## src/rtl/fetch_instr_queue.sv

```systemverilog
// ---------------------------------------------------------------------------
// fetch_instr_queue
//   Decoupling FIFO between fetch and decode. Each valid fetch triple
//   {instruction, PC, PC+4} is captured and presented to decode in order.
//   Full_OUT back-pressures fetch (STALL); FLUSH discards every entry on a
//   commit-side redirect so no wrong-path instruction reaches decode.
//
// Ports
//   CLK           in   1        clock, all state updates on posedge
//   RESET         in   1        synchronous active-low reset
//   FLUSH         in   1        commit redirect, discard all entries
//   In_Valid      in   1        fetch presents a valid instruction
//   In_Instr      in   32       fetched instruction word
//   In_PC         in   32       address of fetched instruction
//   In_PC_Plus4   in   32       address of following instruction
//   Full_OUT      out  1        queue full, drives fetch STALL
//   Out_Valid     out  1        head entry valid for decode
//   Out_Instr     out  32       head instruction
//   Out_PC        out  32       head PC
//   Out_PC_Plus4  out  32       head PC+4
//   Out_Ready     in   1        decode accepts head this cycle
//   Count_OUT     out  PTR_W+1  occupancy, 0..DEPTH
//
// Build option
//   IFQ_BYPASS_EN  when defined, an instruction arriving at an empty queue is
//                  passed straight through to decode in the same cycle.
// ---------------------------------------------------------------------------
module fetch_instr_queue #(
   parameter int unsigned DEPTH = 8,
   parameter int unsigned PTR_W = 3
) (
   input  logic             CLK,
   input  logic             RESET,
   input  logic             FLUSH,
   input  logic             In_Valid,
   input  logic [31:0]      In_Instr,
   input  logic [31:0]      In_PC,
   input  logic [31:0]      In_PC_Plus4,
   output logic             Full_OUT,
   output logic             Out_Valid,
   output logic [31:0]      Out_Instr,
   output logic [31:0]      Out_PC,
   output logic [31:0]      Out_PC_Plus4,
   input  logic             Out_Ready,
   output logic [PTR_W:0]   Count_OUT
);

   localparam logic [PTR_W:0]   CNT_FULL = (PTR_W+1)'(DEPTH);
   localparam logic [PTR_W:0]   CNT_ONE  = (PTR_W+1)'(1);
   localparam logic [PTR_W-1:0] PTR_ONE  = PTR_W'(1);

   logic [95:0]      mem_q [DEPTH];
   logic [PTR_W-1:0] head_q, head_d;
   logic [PTR_W-1:0] tail_q, tail_d;
   logic [PTR_W:0]   count_q, count_d;

   logic empty;
   logic push;
   logic pop;
   logic wr_en;
   logic bypass;

   assign empty     = (count_q == '0);
   assign Full_OUT  = (count_q == CNT_FULL);
   assign Count_OUT = count_q;

   // Full is taken from the registered count only, so a pop in the same
   // cycle never frees a slot for the incoming instruction.
   assign push = In_Valid && !Full_OUT;
   assign pop  = !empty && Out_Ready;

`ifdef IFQ_BYPASS_EN
   assign bypass = empty && In_Valid && !FLUSH && RESET;
`else
   assign bypass = 1'b0;
`endif

   // A bypassed instruction that decode takes immediately is never stored.
   assign wr_en = push && !FLUSH && !(bypass && Out_Ready);

   always_comb begin
      head_d  = head_q;
      tail_d  = tail_q;
      count_d = count_q;
      if (FLUSH) begin
         head_d  = '0;
         tail_d  = '0;
         count_d = '0;
      end else begin
         if (wr_en) tail_d = tail_q + PTR_ONE;
         if (pop)   head_d = head_q + PTR_ONE;
         unique case ({wr_en, pop})
            2'b10:   count_d = count_q + CNT_ONE;
            2'b01:   count_d = count_q - CNT_ONE;
            default: count_d = count_q;
         endcase
      end
   end

   always_ff @(posedge CLK) begin
      if (!RESET) begin
         head_q  <= '0;
         tail_q  <= '0;
         count_q <= '0;
      end else begin
         head_q  <= head_d;
         tail_q  <= tail_d;
         count_q <= count_d;
      end
   end

   // Storage is never cleared; entries become unreachable once count is 0.
   always_ff @(posedge CLK) begin
      if (RESET && wr_en) begin
         mem_q[tail_q] <= {In_Instr, In_PC, In_PC_Plus4};
      end
   end

   // Head data is forced to zero while empty so stale or uninitialised
   // storage never reaches decode.
   always_comb begin
      Out_Valid    = !empty;
      Out_Instr    = '0;
      Out_PC       = '0;
      Out_PC_Plus4 = '0;
      if (bypass) begin
         Out_Valid    = 1'b1;
         Out_Instr    = In_Instr;
         Out_PC       = In_PC;
         Out_PC_Plus4 = In_PC_Plus4;
      end else if (!empty) begin
         {Out_Instr, Out_PC, Out_PC_Plus4} = mem_q[head_q];
      end
   end

endmodule

```

## config.mk

```make
export PLATFORM = ihp-sg13g2
export DESIGN_NAME = fetch_instr_queue
export DESIGN_NICKNAME = d
export VERILOG_FILES = /design/src/rtl/fetch_instr_queue.sv
export SDC_FILE = /design/constraint.sdc
export NUM_CORES = 1
export LEC_CHECK = 0
export ABC_AREA = 1
export BUFFER_PORTS_ARGS = -buffer_cell sg13g2_buf_4
export CAP_MARGIN = 10
export CORE_MARGIN = 20
export CORE_UTILIZATION = 45
export DETAILED_ROUTE_END_ITERATION = 16
export PLACE_DENSITY = 0.67
export SLEW_MARGIN = 25
export SYNTH_ARGS = -nofsm -noshare
export SYNTH_HDL_FRONTEND = slang
export SYNTH_SLANG_ARGS = --single-unit
```

## constraint.sdc

```tcl
create_clock -name CLK -period 3.75 [get_ports CLK]
set_clock_uncertainty 0.2 [all_clocks]
set_input_delay 0.375 -clock CLK [delete_from_list [all_inputs] [get_ports CLK]]
set_output_delay 0.375 -clock CLK [all_outputs]
set_load 0.05 [all_outputs]
```

==> flow_results.org, run 1 <==
** Setup path
- Delay-heaviest family, CP :: buffers and inverters
- Sort of element at the start of the critical path :: flop
- Worst setup path class :: reg2out
- Among all stages on the critical path, the largest delay is contributed by buf_1.
- Data on the critical path arrives at its endpoint at 2.44 ns.
- In this run the worst path has a maximum fanout of 8.
- Cells along the critical path :: buf_1 -> buf_1 -> buf_1 -> buf_1 -> buf_1 -> buf_1 -> buf_1 -> mux2_1 -> a22oi_1 -> a21oi_1 -> buf_4
- The number of buffers and inverters on the critical path is 8.
- Type of element capturing the critical path :: output pin
- In this design, the stage delay of the slowest critical-path cell is 0.23 ns.
- Worst endpoint required time :: 3.17 ns
- Setup slack of the worst register-to-register path :: 1.45 ns
- By instance count, the cell type seen most on the critical path is buf_1.

** Worst hold path
- The tightest min-delay check is of the reg2reg type.

** Final layout
- The repair_antennas step left the layout with diodes totalling 0.
- Area occupied by registers :: 38,300 um^2
- The filler cells instantiated in the layout total 8,370.
- Fraction of final layout cells with drive strength greater than 1 :: 7.84%
- From synthesis to final layout, the design area changed by 20.4%.
- The final layout contains 5,548 nets.
- Cells fill 54.7% of the core in the end.
- Summing all multi-input logic gate instances after layout gives 23,800 um^2.
- Finished Cell Area :: 83,600 um^2

** Clock network
- Clock tree synthesis found a total of 781 sinks.
- Clock-pin slew was measured on the worst setup and hold paths at 0.02 ns.
- CTS placed an instance of buf_16 at the clock tree root.
- Number of buffers inserted by post-CTS setup repair :: 0
- No sink is reached through more buffers than the 3 on the longest clock path.
- CTS built an H-tree with a depth of 4.
- The number of clock buffers added by TritonCTS is 115.
- Clock tree from TritonCTS :: done
- Clock latency of the later-clocked register in the worst-skew pair :: 0.35 ns

** Placement
- In this run the cell area measured after placement is 76,100 um^2.
- Summed over all nets, the half-perimeter wirelength after detailed placement is 101,000 um.
- The congestion estimate from routability-driven global placement came to 0.509.
- Quantity of I/O buffers inserted on ports :: 202

** STA
- Setup violation total in the final timing report :: 0
- Headroom to the max-slew limit came out at 73.7%.
- Final hold violation count :: 0
- Fmax :: 332 MHz
- Number of max-fanout violations in the final report :: 1
- Final critical-path required period :: 3.01 ns
- For the pin with the worst max-slew slack, the measured transition is 0.660 ns.
- Period utilisation layout :: 80.4%
- The max-slew violation total from the final report came to 0.
- Hold is met by 0.0847 ns.
- For the final routed database, the setup TNS stands at 0 ns.
- Setup repair after global routing left no endpoint under its margin.

** Floorplanning
- After floorplanning, the core was divided into 103 placement rows.
- The floorplan step defined a core boundary enclosing 153,000 um^2.
- Count of boundary I/O pins :: 203
- For this configuration, the core starts out at a cell density of 45.5%.
- Die W :: 433 um
- Die outline area :: 187,000 um^2
- Height of the die :: 433 um
- Across the placement rows, the number of tap cells is 0.

** GRT
- Number of global-route vias before repair :: 30,700
- Maximum number of pins on one net before global-route repair :: 17
- Remaining Overflow, GRT :: 0
- Number of antenna violations at the first check in global routing :: 2
- The first global-routing pass estimated 204,000 um of wire.
- GRT Total Usage :: 8.91%

** Route
- Number of vias per cell :: 5.53
- The first detailed-routing pass ran for 5 iterations.
- After detailed routing, the average wire length per cell comes to 24.1 um.
- After detailed routing, the Metal3 layer carries 57,500 um of wire.
- Routed wire length :: 132,000 um
- The final route contains 30,200 vias.
- In the final routing, the length of wire on Metal2 measures 71,900 um.
- Metal4 Routed Length :: 2310 um
- DRC Markers :: 0
- Once detail routing completed, the nets flagged for antenna violations numbered 0.
- Top layer reached by signal wires :: Metal5
- For this block, the initial DRC count from the detailed router was 1,363.

** Status
- The final reports fail on fanout limit.
- The run finished, with violations left.

** Synthesis
- Avg Synthesized Cell Area :: 17.0 um^2
- The share of the Yosys chip area taken by registers is 55.1%.
- Dominant cells by area after synthesis :: dfrbpq_1, o21ai_1, nand2_1, buf_8, a21oi_1
- After synthesis the cells add up to 69,400 um^2.
- Counting distinct cell types in the post-synthesis netlist gives 25.
- For this run, the number of Yosys warnings is 1.
- Cell taking the most area after synthesis :: dfrbpq_1
- Area share of the leading cell type in the synthesized netlist :: 55.1%
- In this run, synthesis produced a sequential element count of 781.
- Count of mapped cells out of synthesis :: 4,078

** Pwr
- Across the VDD grid, the largest voltage drop is 5130 uV.
- Power spread over the standard cell area amounts to 253 nW/um^2.
- For this design the static power due to leakage is 4820 nW.

** Job
- Number of max-cap violations :: 0
worst register-to-register path, delay by kind of cell, from the launching register on:
family / cells / stage delay [ns]
simple gates: 6 / 0.86
flops: 1 / 0.27
compound gates: 1 / 0.12
buf+inv: 4 / 0.73
flip-flops by register name, summed over array words and instances (netlist names), named ones only:
signal	flops
Count_OUT	4
head_q	3
mem_q	768
tail_q	3
metrics by stage:
stage / worst slack [ns] / cells / total power [mW]
floorplan: 1.66 / 4858 / 13.1
finish: 0.736 / 5460 / 21.1
CTS: 0.592 / 5460 / 21.2
global route: 0.379 / 5460 / 21.7
detailed placement: 1.06 / 5233 / 13.6
global placement: 1.06 / 5233 / 13.6
cell type report:
cell class	count	area share [%]
Clock buffer	130	7.03
Inverter	301	1.97
Multi-Input combinational cell	2662	28.5
Sequential cell	781	45.8
Tie cell	781	6.78
Timing Repair Buffer	805	9.91
per-layer routing:
| metal | up-vias | track usage [%] |
|---|---|---|
| Metal5 | - | 0 |
| Metal2 | 13500 | 22.0 |
| Metal4 | 4 | 0.0155 |
| Metal3 | 422 | 14.3 |
| Metal1 | 16200 | - |
report_power, final:
| group | total [mW] | internal [mW] | switching (mW) |
|---|---|---|---|
| registers | 12.1 | 11.9 | 0.177 |
| logic | 1.55 | 0.605 | 0.946 |
| clock network | 7.54 | 5.00 | 2.53 |
| total | 21.1 | 17.5 | 3.66 |
Yosys cell counts:
library cell	number
a21oi_1	296
a22oi_1	96
buf_1	96
buf_16	25
buf_2	60
buf_4	34
buf_8	118
dfrbpq_1	781
inv_1	300
inv_4	1
mux2_1	96
nand2_1	724
nand2_2	65
nand2b_1	98
nand3_1	6
nand3b_1	1
nand4_1	1
nor2_1	106
nor2_2	3
nor2b_1	4
nor2b_2	2
nor3_1	3
nor3_2	1
o21ai_1	1160
tiehi	1
timing repair:
action | 4_1_cts | 5_1_grt
hold endpoints to repair | 120 | 0
gates resized for setup | 0 | 0
hold buffers | 97 | 0
cells in the final DEF (no fill, tap or decap), types with 2 or more instances in the layout:
cell,n
a21oi_1,296
o21ai_1,1160
nor2b_1,4
nand2_1,724
inv_1,300
nor2_2,3
buf_8,3
buf_1,482
mux2_1,96
nor2_1,106
nor3_1,3
nor2b_2,2
nand2b_1,98
dfrbpq_1,781
dlygate4sd3_1,97
buf_2,18
buf_16,129
nand3_1,6
a22oi_1,96
tiehi,781
buf_4,206
nand2_2,65
worst paths after layout:
| kind | startpoint | to | depth (start not counted) |
|---|---|---|---|
| hold reg to reg | mem_q[5][21] | mem_q[5][21] | 2 |
| setup reg to reg | Count_OUT[0] | mem_q[7][42] | 11 |
| hold / removal | mem_q[5][21] | mem_q[5][21] | 2 |
| setup / recovery | flop | Out_PC[10] | 11 |
logic make-up (layout without fill, tap and decap cells):
group           after synthesis  in the layout  synth area share (%)
compound gates             1552           1552                  20.5
buf+inv                     634           1236                  10.5
flops                       781            781                  55.1
mux                          96             96                  2.51
other cells                   1            781                0.0105
simple gates               1014           1014                  11.3
Power figures use the tool's default switching activity.
==> inputs of run 2 (changes only) <==
- PLACE_DENSITY: 0.67 -> 0.69
- clock period: 3.75 -> 2.6 ns (I/O delays scaled with it)
==> run 2 against run 1 <==
The run still ends with fanout limit unresolved. Final cell count increased by 0.97%. Critical path depth decreased by 1. Sequential share of layout area fell by 0.40 points. Die area unchanged. Flip-flop and latch count stayed put. Combinational power up 45%. Critical endpoint is now Out_PC[13]. Largest cell class unchanged. Largest power group unchanged.
==> flow_results.org, run 2 (synthesis results as in run 1) <==
** Status
- The flow ran to the end, but the final reports show violations.
- The final reports fail on fanout limit.

** Clock network
- Clock tree from TritonCTS :: done
- After clock tree synthesis, the clock-pin slew on the worst setup and hold paths is 0.02 ns.
- The clock drives 781 sinks.
- Clock latency on the worst-skew pair, taken at its later pin, is 0.35 ns.
- Deepest clock path buffer count :: 3
- CTS Root Cell :: buf_16
- The number of clock buffers added by TritonCTS is 115.
- Number of H-tree levels :: 4

** STA
- Final hold violation count :: 0
- Relative slew slack :: 82.1%
- Based on the critical path, the design can be clocked at up to 428 MHz.
- The worst path needs 2.33 ns of the cycle, external delays included.
- The max-slew violation total from the final report was 0.
- Transition time at the pin with the least slew margin :: 0.450 ns
- Period utilisation layout :: 89.8%
- Across all hold checks on the routed design, the worst slack comes to 0.0615 ns.
- Setup violation total in the final timing report :: 0
- The max-fanout violation count is 1.
- Setup repair after global routing could not meet its margin everywhere.

** Final layout
- Cells with a size suffix above 1 make up 9.02% of the layout.
- Commonest non-fill, non-tap cell in the layout :: o21ai_1
- Final standard cell utilization of the core :: 55.2%
- Compared with the post-synthesis result, the final layout area differs by 21.5%.
- Number of diodes added for antenna fixing :: 0
- Nets :: 5,601
- Fillers :: 8,342
- Number of flip-flops under the largest register name :: 768
- The register with the most flip-flops in the final layout is mem_q.
- The top cell types in the final layout, fill and taps aside, are o21ai_1, dfrbpq_1, tiehi.
- After routing the design area is 84,300 um^2.
- After the flow finishes, the layout carries non-filler instances totaling 5,513.

** GRT
- Number of global-route vias before repair :: 31,300
- The first global-routing pass estimated 208,000 um of wire.
- The initial antenna violation count was 2.
- Entering global routing, the biggest net connects 17 pins.
- GRT Total Usage :: 9.06%
- Global routing finished with a remaining overflow of 0.

** Pwr
- VDD sags by at most 21,300 uV.
- Leakage power figure :: 4780 nW
- Power per Cell Area :: 362 nW/um^2

** Worst hold path
- The path class of the tightest hold or removal check is in2reg.

** Setup path
- Worst endpoint required time :: 2.14 ns
- Cell with the largest stage delay on the worst path :: dfrbpq_1
- Max FO, Critical Path :: 8
- Walking the worst path, the cells encountered are buf_2 -> buf_2 -> buf_2 -> buf_2 -> buf_1 -> nor2_1 -> o21ai_1 -> o21ai_1 -> a21oi_1 -> buf_4.
- Type of element capturing the critical path :: output pin
- The critical path is of the reg2out type.
- Most frequent cell on the critical path :: buf_2
- Peak per-stage delay on the critical path :: 0.25 ns
- Sort of element at the start of the critical path :: flop
- The number of buffers and inverters on the critical path is 6.
- Delay-heaviest family, CP :: buffers and inverters
- At the worst endpoint, the arrival time is 1.87 ns.

** Route
- 1st-iter DRT viols :: 1,312
- Routed len/inst :: 24.1 um
- After detailed routing, the number of remaining DRC violations is 0.
- Routed wire length :: 133,000 um
- The detailed router placed 30,800 vias in this run.
- First-pass DRT Iterations :: 5
- Number of vias per cell :: 5.59
- Once detail routing completed, the nets flagged for antenna violations numbered 0.

** Floorplanning
- 203 I/O pins were placed.
- Once the floorplan was initialized, standard cells occupied 45.5% of the core.
- Cell row count :: 103
- Die W :: 433 um
- After floorplanning, the core was sized to cover 153,000 um^2.
- The die is 433 um tall.
- The floorplan step defined a die boundary enclosing 187,000 um^2.
- Number of tap cells inserted :: 0

** Job
- Max-cap violations in this run came to 0.

** Placement
- Buffers placed on the I/O ports in this run total 202.
- Routability congestion estimate from global placement :: 0.506
- Post-DP HPWL :: 102,000 um
- Number of placed instances with taps included :: 5,285
- Summing all placed instances gives a cell area of 76,800 um^2.
-- run 2: cell count changes in the layout (fill, tap and decap cells not counted), sizes merged --
cell	before	now
buf	838	890
dlygate4sd3	97	98
-- run 2: timing repair --
item / CTS / global route
hold endpoints to repair: 729 / 1
cloned: 0 / 0
setup buffers: 0 / 0
hold buffers: 97 / 1
resized for setup: 3 / 17
setup endpoints to repair: 4 / 24
-- run 2: routing by layer --
| metal | global-route usage (%) | routed length (um) | up-vias |
|---|---|---|---|
| Metal3 | 14.5 | 57900 | 560 |
| Metal2 | 22.4 | 71800 | 13900 |
| Metal5 | 0 | 14 | - |
| Metal4 | 0.0888 | 3290 | 2 |
| Metal1 | - | - | 16300 |
-- run 2: cell type report --
type | count | area, um^2 | area share [%]
multi-input cells | 2662 | 23800 | 28.3
flip-flops and latches | 781 | 38300 | 45.4
tie cells | 781 | 5670 | 6.72
clock buffers | 130 | 5880 | 6.97
repair buffers | 858 | 9020 | 10.7
inverters | 301 | 1650 | 1.95
-- run 2: worst register-to-register path: stages (launching register included) --
cell	delay (ns)
dfrbpq_1	0.24
nor2_2	0.08
nand2_2	0.04
nor2_2	0.04
nor2b_2	0.19
nand2_2	0.11
nor2_2	0.08
nand2_1	0.27
buf_4	0.18
buf_1	0.12
buf_1	0.17
o21ai_1	0.13
-- run 2: metrics by stage --
step,setup TNS (ns),setup slack (ns),total power [mW]
2_1_floorplan,0,0.623,18.9
3_3_place_gp,0,0.416,19.6
3_5_place_dp,0,0.433,19.6
4_1_cts,0,0.0220,30.6
5_1_grt,-0.0149,-0.0121,31.3
6_report,0,0.266,30.5
-- run 2: power breakdown --
group / switching [mW] / internal, mW
Sequential: 0.255 / 17.1
Combinational: 1.36 / 0.885
Clock: 3.64 / 7.22
-- run 2: worst paths after layout --
kind / startpoint / endpoint / slack, ns / cells after the start
max: flop / Out_PC[13] / 0.27 / 10
min: In_Valid / tail_q[1] / 0.06 / 4
max reg2reg: Count_OUT[1] / mem_q[4][77] / 0.59 / 11
min reg2reg: mem_q[0][38] / mem_q[0][38] / 0.08 / 2
==> inputs of run 3 (changes only) <==
- ABC_AREA: 1 -> default
- CORE_UTILIZATION: 45 -> 50
- PLACE_DENSITY: 0.69 -> 0.76
==> run 3 against run 2 <==
The run still ends with fanout limit unresolved. Count of clock-buffer cells in the layout stayed put. Setup slack better by 0.0037 ns. Cell area is 3.6% lower. Clock power hardly changed. Critical path type unchanged. Highest routed layer unchanged.
==> flow_results.org, run 3 <==
** Status
- Outcome :: complete, but fails checks
- The checks that failed: fanout limit.

** Placement
- Number of placed instances with taps included :: 3,348
- Port buffering added 202 buffers.
- Timing analysis after detailed placement gives a worst setup slack of 0.437 ns.
- The congestion estimate from routability-driven global placement came to 0.530.
- Post-DP HPWL :: 87,800 um

** Clock network
- Number of buffers inserted by post-CTS setup repair :: 0
- Number of H-tree levels :: 4
- Clock slew seen by the registers of the worst setup and hold paths :: 0.02 ns
- Num CTS Buffers :: 115
- Clock tree from TritonCTS :: done
- In this run the clock root is driven by a buf_16.
- Deepest clock path buffer count :: 3
- The tree built by TritonCTS fans out to 781 sinks.
- Clock latency of the later-clocked register in the worst-skew pair :: 0.35 ns

** Floorplanning
- The die is 404 um tall.
- Cell row count :: 95
- 203 I/O pins were placed.
- Starting Density :: 50.8%
- Number of tap cells inserted :: 0
- The die covers 163,000 um^2.
- Die W :: 404 um
- The total area inside the core boundary comes to 131,000 um^2.

** Synthesis
- Most numerous cell in the Yosys netlist :: dfrbpq_1
- Sorting the synthesized cells by area gives the leading types as dfrbpq_1, mux2_1, mux4_1, buf_1, buf_16.
- After synthesis, flip-flops and latches occupy 57.7% of the total area.
- Number of different library cells in the post-synthesis netlist :: 28
- Count of mapped cells out of synthesis :: 2,362
- The synthesized design devotes to its leading area cell type 57.7% of total area.
- The synthesized design contains 781 register bits.
- Avg Synthesized Cell Area :: 28.1 um^2
- The synthesized netlist occupies a cell area of 66,400 um^2.
- Synthesis Warnings :: 1
- Cell taking the most area after synthesis :: dfrbpq_1
- By count the netlist is led by dfrbpq_1, mux2_1, mux4_1.
- In the synthesized netlist the dominant register cell turns out to be dfrbpq_1.

** Setup path
- Delay-heaviest family, CP :: buffers and inverters
- On the worst path, the slowest cell contributes a delay of 0.35 ns.
- Endpoint arrival time on the critical path :: 1.87 ns
- RR Endpoint :: mem_q[5][41]
- Crit path buf inv count :: 4
- Cells along the critical path :: buf_2 -> buf_1 -> buf_1 -> mux4_1 -> nand2_1 -> a21oi_1 -> buf_4
- Worst setup path class :: reg2out
- Among the stages of the critical path, the cell type that occurs most often is buf_1.
- For the worst setup path, the data required time is 2.14 ns.
- STA classifies the critical path endpoint as an output pin.
- Cell with the largest stage delay on the worst path :: dfrbpq_1
- Worst-case reg-to-reg path depth :: 7
- Max FO, Critical Path :: 8
- The worst register-to-register path has a setup slack of 0.52 ns.
- STA classifies the critical path startpoint as a flop.
- The worst register-to-register path begins at Count_OUT[2].

** Final layout
- Layout area overhead :: 22.4%
- mem_q holds more flip-flops than any other register.
- Leaving out fill and tap cells, the most frequent cell in the layout is tiehi.
- Number of flip-flops under the largest register name :: 768
- The repair_antennas step left the layout with diodes totalling 0.
- Fraction of final layout cells with drive strength greater than 1 :: 12.5%
- Commonest non-fill, non-tap cells in the layout :: tiehi, dfrbpq_1, mux2_1
- For this run, the post-layout net count is 3,666.
- Excluding fillers, the count of instances in the completed layout stands at 3,578.

** Route
- In this run the remaining antenna-violating nets after routing total 0.
- First-pass DRT Iterations :: 4
- Routed via count :: 21,000
- The routed design has 118,000 um of wire.
- For this run, design rule violations remaining after detail routing come to 0.
- After detailed routing, the average wire length per cell comes to 33.1 um.
- Number of vias per cell :: 5.86
- 1st-iter DRT viols :: 789

** STA
- Number of max-slew violations in the final report :: 0
- The clock period could shrink to 2.33 ns.
- Setup violations remaining at the end of the flow were counted as 0.
- Hold is met by 0.0649 ns.
- Transition time at the pin with the least slew margin :: 0.415 ns
- Fmax :: 429 MHz
- Final hold violation count :: 0
- Setup TNS Final :: 0 ns
- Number of max-fanout violations in the final report :: 1
- Post-route worst setup slack :: 0.270 ns
- Unrepaired setup endpoints after global routing :: no
- Relative slew slack :: 83.5%
- Dividing the final minimum period by the clock period gives 89.6%.

** GRT
- Remaining Overflow, GRT :: 0
- Number of global-route vias before repair :: 23,800
- Maximum number of pins on one net before global-route repair :: 17
- The initial antenna violation count came to 0.
- Global routing consumed, over all layers together, 9.30% of the routing resources.
- The first global-routing pass estimated 181,000 um of wire.

** Worst hold path
- Counting instances, the worst hold path has a depth of 5.
- Startpoint of the lowest-slack hold path :: In_Valid
- For hold timing, the worst endpoint is Count_OUT[0].
- The worst hold path belongs to the class in2reg.

** Pwr
- Leakage power figure :: 3740 nW
- Peak ir drop on the vdd network :: 7710 uV
- For this design the ratio of total power to cell area is 364 nW/um^2.

** Job
- Max-cap violations in this run came to 0.
[run 3: worst max-delay path by stage]
stage	startpoint	to	slack, ns	cells past startpoint
floorplan	Count_OUT[1]	Out_Instr[0]	0.89	7
global placement	FLUSH	mem_q[7][19]	0.45	8
detailed placement	flop	Out_PC_Plus4[20]	0.44	6
CTS	flop	Out_PC_Plus4[20]	0.008	6
global route	flop	Out_PC[13]	0.05	7
finish	flop	Out_PC[13]	0.27	7
[run 3: power by group]
group	switching, mW	internal (mW)
Clock	3.61	7.22
Combinational	0.648	0.826
Sequential	0.216	17.0
Total	4.47	25.1
[run 3: layer usage]
layer | GRT usage, % | vias up | wire length [um]
Metal5 | 0 | - | 7
Metal4 | 0.0536 | 3 | 1380
Metal3 | 15.3 | 210 | 53200
Metal2 | 22.5 | 9740 | 63800
Metal1 | - | 11000 | -
[run 3: timing repair]
action	in CTS	in global routing
gates resized for setup	0	1
hold endpoints to repair	773	0
setup endpoints to repair	0	5
hold buffers	100	0
[run 3: per-stage QoR]
stage,cell area [um^2],power [mW],utilization [%]
6_report,81200,29.5,62.2
5_1_grt,81200,30.2,62.2
4_1_cts,81200,29.6,62.2
3_5_place_dp,73700,18.7,56.4
3_3_place_gp,73700,18.7,56.4
2_1_floorplan,72000,18.3,-
[run 3: logic make-up after synthesis]
family,Yosys count,share of synthesized area (%)
simple gates,233,2.96
other cells,1,0.0109
flops,781,57.7
xor+xnor,6,0.131
buf+inv,274,5.73
compound gates,106,1.46
mux,961,32.0
[run 3: layout make-up]
class	count	area [um^2]
Sequential cell	781	38300
Multi-Input combinational cell	1306	24300
Timing Repair Buffer	577	7130
Tie cell	781	5670
Clock buffer	130	5880
Inverter	3	16.3
Fill cell	5834	49400
[run 3: worst min-delay path, stage by stage]
cell and delay [ns]:
buf_4 0.06, nand2b_2 0.06, a21oi_2 0.07, xnor2_1 0.09, nor2_1 0.03
